===== src/rtl/pll_reset_sequencer_pkg.sv =====
// Shared types and constants for the PLL reset sequencer.
// Optional feature macro: LOCK_LOSS_COUNT_EN (lock-loss counter width lives here).
package pll_seq_pkg;

  typedef enum logic [1:0] {
    WAIT_LOCK = 2'd0,
    STABILIZE = 2'd1,
    RUN       = 2'd2,
    HOLD      = 2'd3
  } seq_state_t;

  localparam int LOSS_CNT_W = 8;

  function automatic int unsigned max3(input int unsigned a, input int unsigned b,
                                       input int unsigned c);
    int unsigned m;
    m = (a > b) ? a : b;
    return (m > c) ? m : c;
  endfunction

endpackage


===== src/rtl/pll_reset_sequencer_if.sv =====
// Lock/reset signal bundle between the PLL side and the reset sequencer.
// Optional feature macro: LOCK_LOSS_COUNT_EN adds the lock_loss_count signal.
interface pll_reset_sequencer_if;
  import pll_seq_pkg::*;

  logic       locked;
  logic       clear_sticky;
  logic       sys_reset_n;
  logic       lock_lost_sticky;
  logic       timeout;
  logic [1:0] state;
`ifdef LOCK_LOSS_COUNT_EN
  logic [LOSS_CNT_W-1:0] lock_loss_count;

  modport master (
    output locked, clear_sticky,
    input  sys_reset_n, lock_lost_sticky, timeout, state, lock_loss_count
  );
  modport slave (
    input  locked, clear_sticky,
    output sys_reset_n, lock_lost_sticky, timeout, state, lock_loss_count
  );
`else
  modport master (
    output locked, clear_sticky,
    input  sys_reset_n, lock_lost_sticky, timeout, state
  );
  modport slave (
    input  locked, clear_sticky,
    output sys_reset_n, lock_lost_sticky, timeout, state
  );
`endif

endinterface


===== src/rtl/pll_reset_sequencer_sync_ff.sv =====
// N-flop synchronizer for a single asynchronous level, reset to 0.
module sync_ff #(
  parameter int unsigned STAGES = 2
) (
  input  logic i_clk,
  input  logic i_rst_n,
  input  logic i_d,
  output logic o_q
);

  logic [STAGES-1:0] r_sync;

  always_ff @(posedge i_clk or negedge i_rst_n) begin
    if (!i_rst_n) begin
      r_sync <= '0;
    end else begin
      r_sync <= {r_sync[STAGES-2:0], i_d};
    end
  end

  assign o_q = r_sync[STAGES-1];

endmodule


===== src/rtl/pll_reset_sequencer.sv =====
// Qualifies PLL lock and releases system reset only after lock has been stable.
// Optional feature macro: LOCK_LOSS_COUNT_EN enables the saturating lock-loss counter.
//
//   state     | meaning
//   WAIT_LOCK | waiting for synchronized lock; counts toward timeout
//   STABILIZE | lock seen, must stay high STABLE_CYCLES before release
//   RUN       | system reset released
//   HOLD      | lock lost, reset held for HOLD_CYCLES
module pll_reset_sequencer
  import pll_seq_pkg::*;
#(
  parameter int unsigned SYNC_STAGES    = 2,
  parameter int unsigned STABLE_CYCLES  = 1200,
  parameter int unsigned HOLD_CYCLES    = 16,
  parameter int unsigned TIMEOUT_CYCLES = 120000
) (
  input  logic                 i_clock_in,
  input  logic                 i_reset_n,
  pll_reset_sequencer_if.slave bus
);

  localparam int unsigned CNT_MAX = max3(STABLE_CYCLES, HOLD_CYCLES, TIMEOUT_CYCLES);
  localparam int          CNT_W   = $clog2(CNT_MAX + 1);
  localparam bit          TO_EN   = (TIMEOUT_CYCLES != 0);

  localparam logic [CNT_W-1:0] STABLE_LAST = CNT_W'(STABLE_CYCLES - 1);
  localparam logic [CNT_W-1:0] HOLD_LAST   = CNT_W'(HOLD_CYCLES - 1);
  localparam logic [CNT_W-1:0] TO_LAST     = CNT_W'(TO_EN ? TIMEOUT_CYCLES - 1 : 0);

  seq_state_t       r_state;
  seq_state_t       w_state_nxt;
  logic [CNT_W-1:0] r_cnt;
  logic [CNT_W-1:0] w_cnt_nxt;
  logic             w_lock_s;
  logic             w_loss;
  logic             w_set_timeout;
  logic             w_enter_run;
  logic             r_sys_reset_n;
  logic             r_sticky;
  logic             r_timeout;

  sync_ff #(.STAGES(SYNC_STAGES)) u_lock_sync (
    .i_clk   (i_clock_in),
    .i_rst_n (i_reset_n),
    .i_d     (bus.locked),
    .o_q     (w_lock_s)
  );

  always_comb begin
    w_state_nxt   = r_state;
    w_loss        = 1'b0;
    w_set_timeout = 1'b0;
    case (r_state)
      WAIT_LOCK: begin
        if (w_lock_s) begin
          w_state_nxt = STABILIZE;
        end else if (TO_EN && (r_cnt == TO_LAST)) begin
          w_set_timeout = 1'b1;
        end
      end
      STABILIZE: begin
        if (!w_lock_s) begin
          w_state_nxt = WAIT_LOCK;
        end else if (r_cnt == STABLE_LAST) begin
          w_state_nxt = RUN;
        end
      end
      RUN: begin
        if (!w_lock_s) begin
          w_state_nxt = HOLD;
          w_loss      = 1'b1;
        end
      end
      HOLD: begin
        if (r_cnt == HOLD_LAST) begin
          w_state_nxt = WAIT_LOCK;
        end
      end
      default: w_state_nxt = WAIT_LOCK;
    endcase

    w_enter_run = (w_state_nxt == RUN) && (r_state != RUN);

    // One shared counter: restarts on every state change, idles at 0 in RUN
    if ((w_state_nxt != r_state) || (r_state == RUN)) begin
      w_cnt_nxt = '0;
    end else if (r_cnt != '1) begin
      w_cnt_nxt = r_cnt + 1'b1;
    end else begin
      w_cnt_nxt = r_cnt;
    end
  end

  always_ff @(posedge i_clock_in or negedge i_reset_n) begin
    if (!i_reset_n) begin
      r_state       <= WAIT_LOCK;
      r_cnt         <= '0;
      r_sys_reset_n <= 1'b0;
      r_sticky      <= 1'b0;
      r_timeout     <= 1'b0;
    end else begin
      r_state       <= w_state_nxt;
      r_cnt         <= w_cnt_nxt;
      r_sys_reset_n <= (w_state_nxt == RUN);
      if (w_loss) begin
        r_sticky <= 1'b1;
      end else if (bus.clear_sticky) begin
        r_sticky <= 1'b0;
      end
      if (w_enter_run) begin
        r_timeout <= 1'b0;
      end else if (w_set_timeout) begin
        r_timeout <= 1'b1;
      end
    end
  end

`ifdef LOCK_LOSS_COUNT_EN
  logic [LOSS_CNT_W-1:0] r_loss_cnt;

  always_ff @(posedge i_clock_in or negedge i_reset_n) begin
    if (!i_reset_n) begin
      r_loss_cnt <= '0;
    end else if (w_loss && (r_loss_cnt != '1)) begin
      r_loss_cnt <= r_loss_cnt + 1'b1;
    end
  end

  assign bus.lock_loss_count = r_loss_cnt;
`endif

  assign bus.sys_reset_n      = r_sys_reset_n;
  assign bus.lock_lost_sticky = r_sticky;
  assign bus.timeout          = r_timeout;
  assign bus.state            = r_state;

endmodule


===== src/flat_wrapper.sv =====
// flat-port wrapper written by rule: the top's interface ports become plain ports
module pll_reset_sequencer_flat import pll_seq_pkg::*;
#(
  parameter int unsigned SYNC_STAGES    = 2,
  parameter int unsigned STABLE_CYCLES  = 1200,
  parameter int unsigned HOLD_CYCLES    = 16,
  parameter int unsigned TIMEOUT_CYCLES = 120000
)
  (i_clock_in, i_reset_n, bus_locked, bus_clear_sticky, bus_sys_reset_n, bus_lock_lost_sticky, bus_timeout, bus_state);
  pll_reset_sequencer_if bus_i ();
  input  logic i_clock_in;
  input  logic i_reset_n;
  input wire logic [$bits(bus_i.locked)-1:0] bus_locked;
  input wire logic [$bits(bus_i.clear_sticky)-1:0] bus_clear_sticky;
  output wire logic [$bits(bus_i.sys_reset_n)-1:0] bus_sys_reset_n;
  output wire logic [$bits(bus_i.lock_lost_sticky)-1:0] bus_lock_lost_sticky;
  output wire logic [$bits(bus_i.timeout)-1:0] bus_timeout;
  output wire logic [$bits(bus_i.state)-1:0] bus_state;
  assign bus_i.locked = bus_locked;
  assign bus_i.clear_sticky = bus_clear_sticky;
  assign bus_sys_reset_n = bus_i.sys_reset_n;
  assign bus_lock_lost_sticky = bus_i.lock_lost_sticky;
  assign bus_timeout = bus_i.timeout;
  assign bus_state = bus_i.state;
  pll_reset_sequencer #(.SYNC_STAGES(SYNC_STAGES), .STABLE_CYCLES(STABLE_CYCLES), .HOLD_CYCLES(HOLD_CYCLES), .TIMEOUT_CYCLES(TIMEOUT_CYCLES)) u_core (.i_clock_in(i_clock_in), .i_reset_n(i_reset_n), .bus(bus_i));
endmodule

===== config.mk =====
export PLATFORM = ihp-sg13g2
export DESIGN_NAME = pll_reset_sequencer_flat
export DESIGN_NICKNAME = d
export VERILOG_FILES = /design/src/rtl/pll_reset_sequencer_pkg.sv /design/src/rtl/pll_reset_sequencer_if.sv /design/src/rtl/pll_reset_sequencer_sync_ff.sv /design/src/rtl/pll_reset_sequencer.sv /design/src/flat_wrapper.sv
export SDC_FILE = /design/constraint.sdc
export NUM_CORES = 1
export LEC_CHECK = 0
export ABC_AREA = 1
export BUFFER_PORTS_ARGS = -buffer_cell sg13g2_buf_2
export CAP_MARGIN = 5
export CORE_MARGIN = 20
export CORE_UTILIZATION = 45
export CTS_CLUSTER_DIAMETER = 30
export DETAILED_ROUTE_END_ITERATION = 10
export PLACE_DENSITY = 0.72
export SYNTH_ARGS = -nofsm -noshare
export SYNTH_HDL_FRONTEND = slang
export SYNTH_SLANG_ARGS = --single-unit

===== constraint.sdc =====
create_clock -name i_clock_in -period 1.25 [get_ports i_clock_in]
set_input_delay 0.25 -clock i_clock_in [delete_from_list [all_inputs] [get_ports i_clock_in]]
set_output_delay 0.25 -clock i_clock_in [all_outputs]
set_load 0.03 [all_outputs]

===== ihp-sg13g2_excerpts/config.mk =====
# Excerpt of ihp-sg13g2/config.mk
# The design's config.mk overrides what is set with ?=.
export DONT_USE_CELLS += \
sg13g2_lgcp_1 \
sg13g2_sighold \
sg13g2_slgcp_1 \
sg13g2_dfrbp_2
export IO_PLACER_V ?= Metal2
export IO_PLACER_H ?= Metal3
export CORE_MARGIN ?= 17.5
export PLACE_DENSITY ?= 0.65
export MIN_ROUTING_LAYER    ?= Metal2
export MAX_ROUTING_LAYER    ?= Metal5

===== ihp-sg13g2_excerpts/tech.lef =====
# Excerpt of ihp-sg13g2/lef/sg13g2_tech.lef
LAYER Metal1
  TYPE ROUTING ;
  DIRECTION HORIZONTAL ;
  PITCH 0.42 ;
  WIDTH 0.16 ;
END Metal1
LAYER Metal2
  TYPE ROUTING ;
  DIRECTION VERTICAL ;
  PITCH 0.48 ;
  WIDTH 0.20 ;
END Metal2
LAYER Metal3
  TYPE ROUTING ;
  DIRECTION HORIZONTAL ;
  PITCH 0.42 ;
  WIDTH 0.20 ;
END Metal3
LAYER Metal4
  TYPE ROUTING ;
  DIRECTION VERTICAL ;
  PITCH 0.48 ;
  WIDTH 0.20 ;
END Metal4
LAYER Metal5
  TYPE ROUTING ;
  DIRECTION HORIZONTAL ;
  PITCH 0.42 ;
  WIDTH 0.20 ;
END Metal5
# Excerpt of ihp-sg13g2/lef/sg13g2_stdcell.lef
SITE CoreSite
  CLASS CORE ;
  SIZE 0.48 BY 3.78 ;
END CoreSite

===== ihp-sg13g2_excerpts/setRC.tcl =====
# Excerpt of ihp-sg13g2/setRC.tcl
# Resistance in kohm and capacitance in pF, per um of wire. Final timing uses extracted values instead.
set_layer_rc -layer Metal2 -resistance 2.53519E-03 -capacitance 1.69121E-04
set_layer_rc -layer Metal3 -resistance 1.54329E-03 -capacitance 1.82832E-04
set_layer_rc -layer Metal4 -resistance 6.31424E-04 -capacitance 1.66454E-04
set_layer_rc -layer Metal5 -resistance 6.84051E-04 -capacitance 8.57431E-05
set_wire_rc -signal -resistance 2.07259E-03 -capacitance 1.73072E-04
set_wire_rc -clock -resistance 2.48603E-03 -capacitance 1.44812E-04

===== ihp-sg13g2_excerpts/cells.lib =====
/* Excerpt of the cell library that the flow read, with its values unchanged. Cells: for some kinds
   of gate, the type with the most instances after synthesis (run 1). It also covers part of the
   worst setup path after layout (run 1). Some of that path's arcs have their delay table, with only
   the index points near the path's slews and loads. Of an arc's conditions, only those that set its
   delay on the path are kept. Further tables are examples, with their first few index points only.
   Everything else is left out. */
/* ihp-sg13g2/lib/sg13g2_stdcell_typ_1p20V_25C.lib */
library (sg13g2_stdcell_typ_1p20V_25C) {
  delay_model : table_lookup;
  capacitive_load_unit (1,pf);
  leakage_power_unit : "1pW";
  time_unit : "1ns";
  voltage_unit : "1V";
  nom_temperature : 25;
  nom_voltage : 1.2;
  operating_conditions (sg13g2_stdcell_typ_1p20V_25C) {
    process : 1;
    temperature : 25;
    voltage : 1.2;
  }
  power_lut_template (POWER_7x7ds1) {
    variable_1 : input_transition_time;
    variable_2 : total_output_net_capacitance;
  }
  lu_table_template (TIMING_DELAY_7x7ds1) {
    variable_1 : input_net_transition;
    variable_2 : total_output_net_capacitance;
  }
  power_lut_template (passive_POWER_7x1ds1) {
    variable_1 : input_transition_time;
  }
  cell (sg13g2_a21oi_1) {
    area : 9.072;
    cell_leakage_power : 114.477;
    pin (Y) {
      direction : "output";
      function : "!((A1*A2)+B1)";
    }
    pin (A1) {
      direction : "input";
      capacitance : 0.00301392;
    }
    pin (A2) {
      direction : "input";
      capacitance : 0.00304949;
    }
    pin (B1) {
      direction : "input";
      capacitance : 0.00287829;
    }
  }
  cell (sg13g2_a21oi_2) {
    area : 14.5152;
    pin (Y) {
      direction : "output";
      function : "!((A1*A2)+B1)";
      timing () {
        related_pin : "B1";
        timing_sense : negative_unate;
        timing_type : combinational;
        when : "(A1 * !A2)";
        cell_fall (TIMING_DELAY_7x7ds1) {
          index_1 ("0.0186, 0.0966");
          index_2 ("0.001, 0.0468, 0.078");
          values ( \
            "0.0200406, 0.0739098, 0.108519", \
            "0.0394624, 0.119988, 0.157618" \
          );
        }
      }
    }
    pin (A1) {
      direction : "input";
      capacitance : 0.00581304;
    }
    pin (A2) {
      direction : "input";
      capacitance : 0.00608028;
    }
    pin (B1) {
      direction : "input";
      capacitance : 0.00564011;
    }
  }
  cell (sg13g2_buf_2) {
    area : 9.072;
    pin (X) {
      direction : "output";
      function : "A";
      timing () {
        related_pin : "A";
        timing_sense : positive_unate;
        timing_type : combinational;
        cell_rise (TIMING_DELAY_7x7ds1) {
          index_1 ("0.0186, 0.0966");
          index_2 ("0.001, 0.0468");
          values ( \
            "0.0560683, 0.126202", \
            "0.0935084, 0.164723" \
          );
        }
      }
    }
    pin (A) {
      direction : "input";
      capacitance : 0.00261926;
    }
  }
  cell (sg13g2_dfrbpq_1) {
    area : 48.9888;
    cell_leakage_power : 510.516;
    pin (Q) {
      direction : "output";
      function : "IQ";
    }
    pin (CLK) {
      direction : "input";
      capacitance : 0.00276968;
      internal_power () {
        rise_power (passive_POWER_7x1ds1) {
          index_1 ("0.0186, 0.0966");
          values ( \
            "0.0110468, 0.0106605" \
          );
        }
      }
    }
    pin (D) {
      direction : "input";
      capacitance : 0.00141962;
    }
    pin (RESET_B) {
      direction : "input";
      capacitance : 0.00508666;
    }
    ff (IQ,IQN) {
      clear : "RESET_B'";
      clocked_on : "CLK";
      next_state : "D";
    }
  }
  cell (sg13g2_dfrbpq_2) {
    area : 50.8032;
    pin (Q) {
      direction : "output";
      function : "IQ";
      timing () {
        related_pin : "CLK";
        timing_sense : non_unate;
        timing_type : rising_edge;
        cell_rise (TIMING_DELAY_7x7ds1) {
          index_1 ("0.0186, 0.0966");
          index_2 ("0.001, 0.0468, 0.078");
          values ( \
            "0.167479, 0.239245, 0.282804", \
            "0.205028, 0.276785, 0.320311" \
          );
        }
      }
    }
    pin (CLK) {
      direction : "input";
      capacitance : 0.00277906;
    }
    pin (D) {
      direction : "input";
      capacitance : 0.00142328;
    }
    pin (RESET_B) {
      direction : "input";
      capacitance : 0.00513072;
    }
    ff (IQ,IQN) {
      clear : "RESET_B'";
      clocked_on : "CLK";
      next_state : "D";
    }
  }
  cell (sg13g2_inv_1) {
    area : 5.4432;
    cell_leakage_power : 63.0032;
    pin (Y) {
      direction : "output";
      function : "!(A)";
    }
    pin (A) {
      direction : "input";
      capacitance : 0.00286745;
    }
  }
  cell (sg13g2_nand2_1) {
    area : 7.2576;
    cell_leakage_power : 81.2456;
    pin (Y) {
      direction : "output";
      function : "!(A*B)";
      internal_power () {
        related_pin : "B";
        rise_power (POWER_7x7ds1) {
          index_1 ("0.0186, 0.0966, 0.174");
          index_2 ("0.001, 0.0234");
          values ( \
            "0.00191815, 0.00206323", \
            "0.00176814, 0.00192937", \
            "0.00188254, 0.00186873" \
          );
        }
      }
    }
    pin (A) {
      direction : "input";
      capacitance : 0.00288593;
    }
    pin (B) {
      direction : "input";
      capacitance : 0.00297812;
    }
  }
  cell (sg13g2_nand2_2) {
    area : 10.8864;
    pin (Y) {
      direction : "output";
      function : "!(A*B)";
      timing () {
        related_pin : "A";
        timing_sense : negative_unate;
        timing_type : combinational;
        cell_rise (TIMING_DELAY_7x7ds1) {
          index_1 ("0.0186, 0.0966, 0.174");
          index_2 ("0.001, 0.0468");
          values ( \
            "0.0204448, 0.0866931", \
            "0.0389719, 0.129352", \
            "0.0479238, 0.162963" \
          );
        }
        cell_fall (TIMING_DELAY_7x7ds1) {
          index_1 ("0.0186, 0.0966, 0.174");
          index_2 ("0.001, 0.0468");
          values ( \
            "0.027759, 0.128487", \
            "0.0486642, 0.169885", \
            "0.0604594, 0.205843" \
          );
        }
      }
    }
    pin (A) {
      direction : "input";
      capacitance : 0.00559162;
    }
    pin (B) {
      direction : "input";
      capacitance : 0.00571313;
    }
  }
  cell (sg13g2_nand4_1) {
    area : 10.8864;
    pin (Y) {
      direction : "output";
      function : "!(A*B*C*D)";
      timing () {
        related_pin : "A";
        timing_sense : negative_unate;
        timing_type : combinational;
        cell_fall (TIMING_DELAY_7x7ds1) {
          index_1 ("0.0186, 0.0966, 0.174");
          index_2 ("0.001, 0.0234");
          values ( \
            "0.0571422, 0.23621", \
            "0.0832838, 0.269501", \
            "0.101703, 0.302745" \
          );
        }
      }
    }
    pin (A) {
      direction : "input";
      capacitance : 0.00287103;
    }
    pin (B) {
      direction : "input";
      capacitance : 0.00301034;
    }
    pin (C) {
      direction : "input";
      capacitance : 0.00302907;
    }
    pin (D) {
      direction : "input";
      capacitance : 0.00299934;
    }
  }
  cell (sg13g2_nor2_1) {
    area : 7.2576;
    cell_leakage_power : 82.9235;
    pin (Y) {
      direction : "output";
      function : "!(A+B)";
    }
    pin (A) {
      direction : "input";
      capacitance : 0.00304068;
    }
    pin (B) {
      direction : "input";
      capacitance : 0.00291906;
    }
  }
  cell (sg13g2_nor2_2) {
    area : 10.8864;
    pin (Y) {
      direction : "output";
      function : "!(A+B)";
      timing () {
        related_pin : "B";
        timing_sense : negative_unate;
        timing_type : combinational;
        cell_rise (TIMING_DELAY_7x7ds1) {
          index_1 ("0.0186, 0.0966");
          index_2 ("0.001, 0.0234");
          values ( \
            "0.0310609, 0.0993172", \
            "0.0515849, 0.133242" \
          );
        }
      }
    }
    pin (A) {
      direction : "input";
      capacitance : 0.00580332;
    }
    pin (B) {
      direction : "input";
      capacitance : 0.00560432;
    }
  }
}

Use of the excerpt's cells after synthesis (run 1)
instances and area
  cell type                      number  area of all instances (µm²)
  nand2_1                        33      239.5
  dfrbpq_1                       24      1175.7
  inv_1                          19      103.4
  a21oi_1                        14      127.0
  nor2_1                         12      87.1
  nand4_1                        5       54.4
  nand2_2                        3       32.7
  a21oi_2                        1       14.5
  nor2_2                         1       10.9
  types not in the excerpt (12)  36      399.2
  total                          148     2244.4

Slew, load and delay along the final worst setup path (run 1)
With extracted wires. A load is pins plus wire; the timer also models wire resistance, so a delay can differ from the table's value at that load.

start of the path
  path type = reg2reg
  launch clock arrival = 0.1878 ns

arcs
  cell type  timing arc  transitions   wire delay to the input (ns)  input slew (ns)  output load (pF)  arc delay (ns)  output arrival (ns)
  dfrbpq_2   CLK to Q    rise to rise  0.0000                        0.0419           0.0119            0.1957          0.3835
  buf_1      A to X      rise to rise  0.0000                        0.0380           0.0063            0.0735          0.4571
  nand2_2    B to Y      rise to fall  0.0000                        0.0352           0.0100            0.0587          0.5158
  nor2_2     A to Y      fall to rise  0.0001                        0.0429           0.0111            0.0777          0.5936
  nand2_2    A to Y      rise to fall  0.0001                        0.0660           0.0097            0.0619          0.6556
  nor2_2     B to Y      fall to rise  0.0001                        0.0472           0.0097            0.0670          0.7226
  nand4_1    A to Y      rise to fall  0.0001                        0.0600           0.0090            0.1359          0.8587
  nand2_1    A to Y      fall to rise  0.0001                        0.1443           0.0081            0.0819          0.9407
  buf_2      A to X      rise to rise  0.0001                        0.0636           0.0144            0.0983          1.0391
  nand2_2    A to Y      rise to fall  0.0002                        0.0412           0.0098            0.0542          1.0935
  nand2_2    A to Y      fall to rise  0.0002                        0.0458           0.0062            0.0353          1.1290
  nand2_2    A to Y      rise to fall  0.0000                        0.0354           0.0274            0.0924          1.2215
  buf_4      A to X      fall to fall  0.0006                        0.0928           0.0484            0.1307          1.3528
  nand2_2    B to Y      fall to rise  0.0010                        0.0518           0.0094            0.0484          1.4022
  a21oi_2    B1 to Y     rise to fall  0.0001                        0.0374           0.0040            0.0287          1.4310

end of the path
  arrival time = 1.4311 ns
  data required time = 1.3239 ns
  setup slack = -0.1072 ns

==> qor.csv, run 1 <==
metric,value,unit
hold path depth,1,
Leak Pwr,115.4,nW
top cells by instance count after synthesis,"33 x nand2_1, 24 x dfrbpq_1, 19 x inv_1",
residual DRC count,0,
status,"finished, violations left",
Metal4 wire length,199,um
prevailing post-synth register cell,dfrbpq_1,
Crit path largest cell delay,0.20,ns
Longest Clk Path Bufs,2,
# rows,17,
port bufs,8,
Final ANT Viol Nets,0,
Mapped Area,0.002244,mm2
antenna cells,0,
Setup WS pre-CTS,-0.1833,ns
Gate Count Post-Synth,148,
synthesized area per cell,15.16,um2
top-count cell post-synth,nand2_1,
CTS Buf Count,5,
storage element area,0.001179,mm2
max-cap violations,0,
htree depth,2,
yosys warns,1,
routed wl Metal3,1647,um
initial core utilization,0.4984,
routability cong.,0.4637,
worst r2r src,u_core.r_cnt[1],
power per cell area,506.6,mW/mm2
syn nets,152,
Crit path required time,1.32,ns
initial antenna violation count,0,
post-synthesis cell type count,21,
largest net degree at the start of global routing,9,
CP dominant cell by count,nand2_2,
routed length on Metal2,2428,um
Worst setup SP type,register,
CTS Root Cell,buf_4,
HPWL after detailed placement,2979,um
fillcell total,234,
clock share of power,0.229,
#FFs+latches synth,24,
Non-Filler Instances,207,
height of the die,110.6,um
RSZ-0062 raised after global routing,true,
main combinational cell family by area after synthesis,simple AND/OR/NAND/NOR gates,
drt via density,5.763,
WS Path Type,reg2reg,
Crit Path Max Fanout,7,
sequential power share,0.713,
setup TNS,-1.349,ns
Critical path origin,u_core.r_cnt[1],
max-fanout violation count,0,
clk sinks,24,
drt initial violations,70,
critical path arrival,1.43,ns
Hold WC Path Type,in2reg,
crit-path cells,"buf_1, nand2_2, nor2_2, nand2_2, nor2_2, nand4_1, nand2_1, buf_2, nand2_2, nand2_2, nand2_2, buf_4, nand2_2, a21oi_2",
ratio of cells with drive above 1 in the final layout,0.3237,
Fmax achieved,736.8,MHz
area of the multi-input gates,0.001058,mm2
Tap Count,0,
mux cell area share after synthesis,0,
CP max stage cell,dfrbpq_2,
switching share of power,0.1459,
Core Area,0.004503,mm2
Clock Latency Late Sink,0.19,ns
grt ovf,0,
Setup WS post-layout,-0.1072,ns
Placed Cells,183,
Pint,1.258,mW
XOR/XNOR share of the synthesized area,0.006467,
failing checks,negative setup slack,
routed wire length,4275,um
Die W,110.6,um
DRT Pass-1 Iters,4,
"IR drop worst, VDD",0.005220,V
Final min period,1.357,ns
"CTS clk-pin slew, worst paths",0.05,ns
switching power,0.2150,mW
final hold vios,0,
TritonCTS clock tree,done,
Total GRT Usage,0.04677,
Combinational Power Share,0.058,
Final Skew,0.003676,ns
# IOs,9,
Vias,1193,
top cell type's share of synthesized area,0.5238,
actual slew at the worst max-slew pin,0.2452,ns
Final #Nets,210,
worst rel slew slack,0.9022,
Routed WL per cell,20.65,um
post-synthesis sequential area ratio,0.5238,
Synth area leaders,"dfrbpq_1 52%, nand2_1 11%, a21oi_1 5.7%",
Pwr Total,1.473,mW
Final period util,1.086,
Setup-failing EPs final,17,
top layer reached by signal wires,Metal4,
Worst R2R Path Depth,14,
Worst Setup End Kind,register,
synthesis-to-finish area growth,29.59,%
Final Slew Violations,0,
die footprint,0.01224,mm2
complex-gate fraction of the synthesized area,0.06710,
via count of the first global-routing pass,1150,
Synth area leader,dfrbpq_1,
first-pass GRT wire length,6465,um
Hold Path Origin,bus_locked,
post-synthesis simple-gate area fraction,0.3290,
-- path summary, 6_finish.rpt --
path	end	slack (ns)
max	u_core.r_cnt[8]	-0.11
min	u_core.u_lock_sync.r_sync[0]	0.14
max reg2reg	u_core.r_cnt[8]	-0.11
min reg2reg	u_core.u_lock_sync.r_sync[1]	0.20
max in group asynchronous	u_core.r_cnt[14]	0.65
min in group asynchronous	u_core.u_lock_sync.r_sync[0]	0.28
-- power groups by stage --
| stage | clock [mW] | combinational, mW | sequential [mW] |
|---|---|---|---|
| final | 0.337 | 0.0851 | 1.05 |
| after global routing | 0.375 | 0.0934 | 1.05 |
| after CTS | 0.346 | 0.0635 | 1.05 |
| after detailed placement | 0 | 0.0578 | 1.06 |
| after floorplan | 0 | 0.0280 | 1.07 |
| after global placement | 0 | 0.0562 | 1.06 |
-- registers in the layout, indices dropped and copies added (netlist names) --
register and cells:
u_core.u_lock_sync.r_sync 2, u_core.bus.lock_lost_sticky 1, u_core.bus.state 2, u_core.bus.sys_reset_n 1, u_core.r_cnt 17, u_core.bus.timeout 1
-- cells by family after synthesis --
kind of cell	after synthesis
simple gates	85
buf+inv	22
flops	24
compound gates	16
xor+xnor	1
-- area by class of cell --
class                   count  area share
inverters                  19     0.03743
repair buffers             54      0.1609
clock buffers               8     0.03244
multi-input cells         102      0.3637
flip-flops and latches     24      0.4055
-- per-stage QoR --
stage | util | hold WS [ns] | cell area (um2)
finish | 0.6459 | 0.1409 | 2908
global route | 0.6459 | 0.1256 | 2908
CTS | 0.5995 | 0.1348 | 2700
detailed placement | 0.5512 | 0.1899 | 2482
global placement | 0.5512 | 0.1886 | 2482
floorplan | - | 0.1836 | 2246
-- metal layers --
metal	GRT usage	vias to the layer above
Metal5	0	-
Metal4	0	0
Metal3	0.07120	32
Metal2	0.1225	540
Metal1	-	621
-- worst max-delay path: cells and delay by family, from the launching register on --
kind	cells	cell delay (ns)
AND/OR/NAND/NOR	10	0.72
buffers and inverters	3	0.30
flip-flops	1	0.20
AO/OA/AOI/OAI	1	0.03
-- timing repair --
item / CTS / global route
hold buffers: 0 / 0
resized for setup: 11 / 36
setup endpoints to repair: 17 / 18
gates cloned: 0 / 0
pin swaps: 7 / 11
setup buffers: 12 / 5
-- layout by cell type, fill, tap and decap left out --
cell type,Yosys,layout
nand2b_1,6,6
nor2_2,1,6
nor3_2,2,5
a21oi_1,14,7
inv_1,19,18
nor2_1,12,7
and3_1,1,1
dfrbpq_2,0,2
nand2_1,33,15
nand4_1,5,5
nor2b_1,5,5
a21oi_2,1,8
nor4_2,0,1
buf_4,1,8
nand2_2,3,21
nor3_1,4,1
nand2b_2,1,1
xnor2_1,1,1
buf_1,0,40
inv_4,0,1
nor4_1,5,4
buf_2,0,12
nand3_1,7,7
dfrbpq_1,24,22
buf_8,2,2
o21ai_1,1,1
Note: power is estimated with default switching activity, not from simulation.
==> inputs of run 2 (changes only) <==
--- a/config.mk
+++ b/config.mk
@@ -10,9 +10,9 @@
 export CAP_MARGIN = 5
 export CORE_MARGIN = 20
 export CORE_UTILIZATION = 45
-export CTS_CLUSTER_DIAMETER = 30
 export DETAILED_ROUTE_END_ITERATION = 10
 export PLACE_DENSITY = 0.72
+export SETUP_SLACK_MARGIN = 0.2
 export SYNTH_ARGS = -nofsm -noshare
 export SYNTH_HDL_FRONTEND = slang
 export SYNTH_SLANG_ARGS = --single-unit
==> run 2 against run 1 <==
  * The flow still finishes with violations (negative setup slack)
  * Cell count increased by 6.3%
  * Global-route usage increased by 0.72 points
  * First-iteration DRC count rose by 36%
  * Sequential power about the same
  * Combinational power down 9.8%
  * Register-to-register slack worse by 0.12 ns
  * Cell area up 3.1%
  * Maximum frequency is 8.1% lower
  * Flip-flop and latch count stayed put
  * Utilization up 2.0 points
  * Sequential share of layout area shrank 1.1 points
  * Clock skew increased by 0.0041 ns
==> qor.csv, run 2 (synthesis gave the netlist of run 1 again) <==
metric,value,unit,change
status,"finished, violations left",,unchanged
failing checks,negative setup slack,,unchanged
ratio of cells with drive above 1 in the final layout,0.3273,,was 0.3237
antenna cells,0,,unchanged
final hold vios,0,,unchanged
drt via density,5.709,,was 5.763
synthesis-to-finish area growth,33.63,%,was 29.59%
"CTS clk-pin slew, worst paths",0.04,ns,was 0.05 ns
most frequent cells in the layout,"49 x buf_1, 20 x nand2_1, 20 x dfrbpq_1",,"was 40 x buf_1, 22 x dfrbpq_1, 21 x nand2_2"
Hold Path Origin,bus_locked,,unchanged
Leak Pwr,111.7,nW,was 115.4 nW
Final min period,1.476,ns,was 1.357 ns
drt initial violations,95,,was 70
port bufs,8,,unchanged
Final #Nets,224,,was 210
RR Endpoint,u_core.r_cnt[3],,was u_core.r_cnt[8]
initial core utilization,0.4984,,unchanged
Routed WL per cell,21.55,um,was 20.65 um
height of the die,110.6,um,unchanged
number of flip-flops in the largest register,17,,unchanged
hold path depth,1,,unchanged
# rows,17,,unchanged
RSZ-0062 raised after global routing,true,,unchanged
"IR drop worst, VDD",0.004890,V,was 0.005220 V
"commonest non-fill, non-tap cell in the layout",buf_1,,unchanged
DRT Pass-1 Iters,4,,unchanged
TritonCTS clock tree,done,,unchanged
htree depth,2,,unchanged
Vias,1256,,was 1193
Final Skew,0.007799,ns,was 0.003676 ns
Setup WS pre-CTS,-0.08678,ns,was -0.1833 ns
max-fanout violation count,0,,unchanged
Total GRT Usage,0.05400,,was 0.04677
critical path arrival,1.55,ns,was 1.43 ns
Final ANT Viol Nets,0,,unchanged
R2R Setup Slk,-0.23,ns,was -0.11 ns
Non-Filler Instances,220,,was 207
Final period util,1.181,,was 1.086
Crit Path Max Fanout,3,,was 7
largest net degree at the start of global routing,9,,unchanged
grt ovf,0,,unchanged
HPWL after detailed placement,2869,um,was 2979 um
CTS Buf Count,5,,unchanged
routed wire length,4740,um,was 4275 um
Hold WC Path Type,in2reg,,unchanged
routability cong.,0.4654,,was 0.4637
Setup-failing EPs final,17,,unchanged
Worst setup SP type,register,,unchanged
worst rel slew slack,0.9096,,was 0.9022
first-pass GRT wire length,7408,um,was 6465 um
Setup WS post-layout,-0.2261,ns,was -0.1072 ns
Fmax achieved,677.5,MHz,was 736.8 MHz
WS Path Type,reg2reg,,unchanged
Crit path required time,1.32,ns,about the same
Worst R2R Path Depth,16,,was 14
Placed Cells,181,,was 183
via count of the first global-routing pass,1232,,was 1150
# IOs,9,,unchanged
Longest Clk Path Bufs,2,,unchanged
Biggest register,u_core.r_cnt,,unchanged
Die W,110.6,um,unchanged
max-cap violations,0,,unchanged
setup TNS,-2.646,ns,was -1.349 ns
Worst Setup End Kind,register,,unchanged
worst r2r src,u_core.r_cnt[1],,unchanged
Tap Count,0,,unchanged
Pwr Total,1.465,mW,was 1.473 mW
residual DRC count,0,,unchanged
initial antenna violation count,0,,unchanged
Clock Latency Late Sink,0.20,ns,was 0.19 ns
CTS Root Cell,buf_4,,unchanged
clk sinks,24,,unchanged
hold endpoint,u_core.u_lock_sync.r_sync[0],,unchanged
actual slew at the worst max-slew pin,0.2267,ns,was 0.2452 ns
die footprint,0.01224,mm2,unchanged
Final Slew Violations,0,,unchanged
power per cell area,488.5,mW/mm2,was 506.6 mW/mm2
Core Area,0.004503,mm2,unchanged
Post-CTS Hold Buffers,0,,unchanged
run 2: changes by cell type in the layout (fill, tap and decap cells not counted), moves of 2 or more:
cell | before | now
nand2_1 | 15 | 20
buf_2 | 12 | 18
nor2b_2 | 0 | 2
nand2_2 | 21 | 16
nor2b_1 | 5 | 3
buf_1 | 40 | 49
dfrbpq_2 | 2 | 4
dfrbpq_1 | 22 | 20
run 2: how the worst max path moves through the flow:
stage                    start  slack [ns]  cells after the start              end
2_1_floorplan  u_core.r_cnt[1]       -0.07                     10  u_core.r_cnt[5]
3_3_place_gp   u_core.r_cnt[2]       -0.01                      9  u_core.r_cnt[3]
3_5_place_dp   u_core.r_cnt[1]       -0.09                      9  u_core.r_cnt[6]
4_1_cts        u_core.r_cnt[2]       -0.07                     16  u_core.r_cnt[3]
5_1_grt        u_core.r_cnt[1]       -0.31                     16  u_core.r_cnt[3]
6_report       u_core.r_cnt[1]       -0.23                     16  u_core.r_cnt[3]
run 2: metrics by stage:
step / util / area, um2 / hold WS (ns)
2_1_floorplan: - / 2270 / 0.1836
3_5_place_dp: 0.5584 / 2515 / 0.1896
5_1_grt: 0.6660 / 2999 / 0.1256
3_3_place_gp: 0.5584 / 2515 / 0.1876
4_1_cts: 0.6390 / 2878 / 0.1367
6_report: 0.6660 / 2999 / 0.1403
run 2: repair_timing:
action | CTS | global route
pin swaps | 4 | 9
resized for setup | 19 | 22
endpoints found under the setup margin | 20 | 21
setup buffers | 26 | 6
run 2: final cells by class:
type                       instances  area, um2
fill                             216       1504
sequential                        24       1183
multi-input combinational        102       1067
timing repair buffer              68      557.0
inverter                          19      105.2
clock buffer                       7      87.09
run 2: worst max-delay path, cell delays in order (launching register included):
cell and delay, ns:
dfrbpq_2 0.20, nand3_1 0.14, buf_1 0.10, buf_1 0.06
buf_1 0.06, buf_1 0.06, buf_1 0.06, buf_1 0.06
buf_1 0.06, buf_1 0.07, buf_1 0.07, buf_1 0.07
buf_1 0.07, buf_1 0.07, buf_2 0.07, buf_2 0.07
a21oi_2 0.06
run 2: routing by layer:
metal   GRT usage  up-vias  routed length [um]
Metal4   0.003523        0                 332
Metal3    0.07266       42                1756
Metal2     0.1507      571                2651
Metal5          0        -                   0
Metal1          -      643                   -
run 2: power by group:
| part | switching [mW] | internal (mW) |
|---|---|---|
| combinational | 0.0456 | 0.0311 |
| sequential | 0.00476 | 1.05 |
| clock | 0.170 | 0.166 |
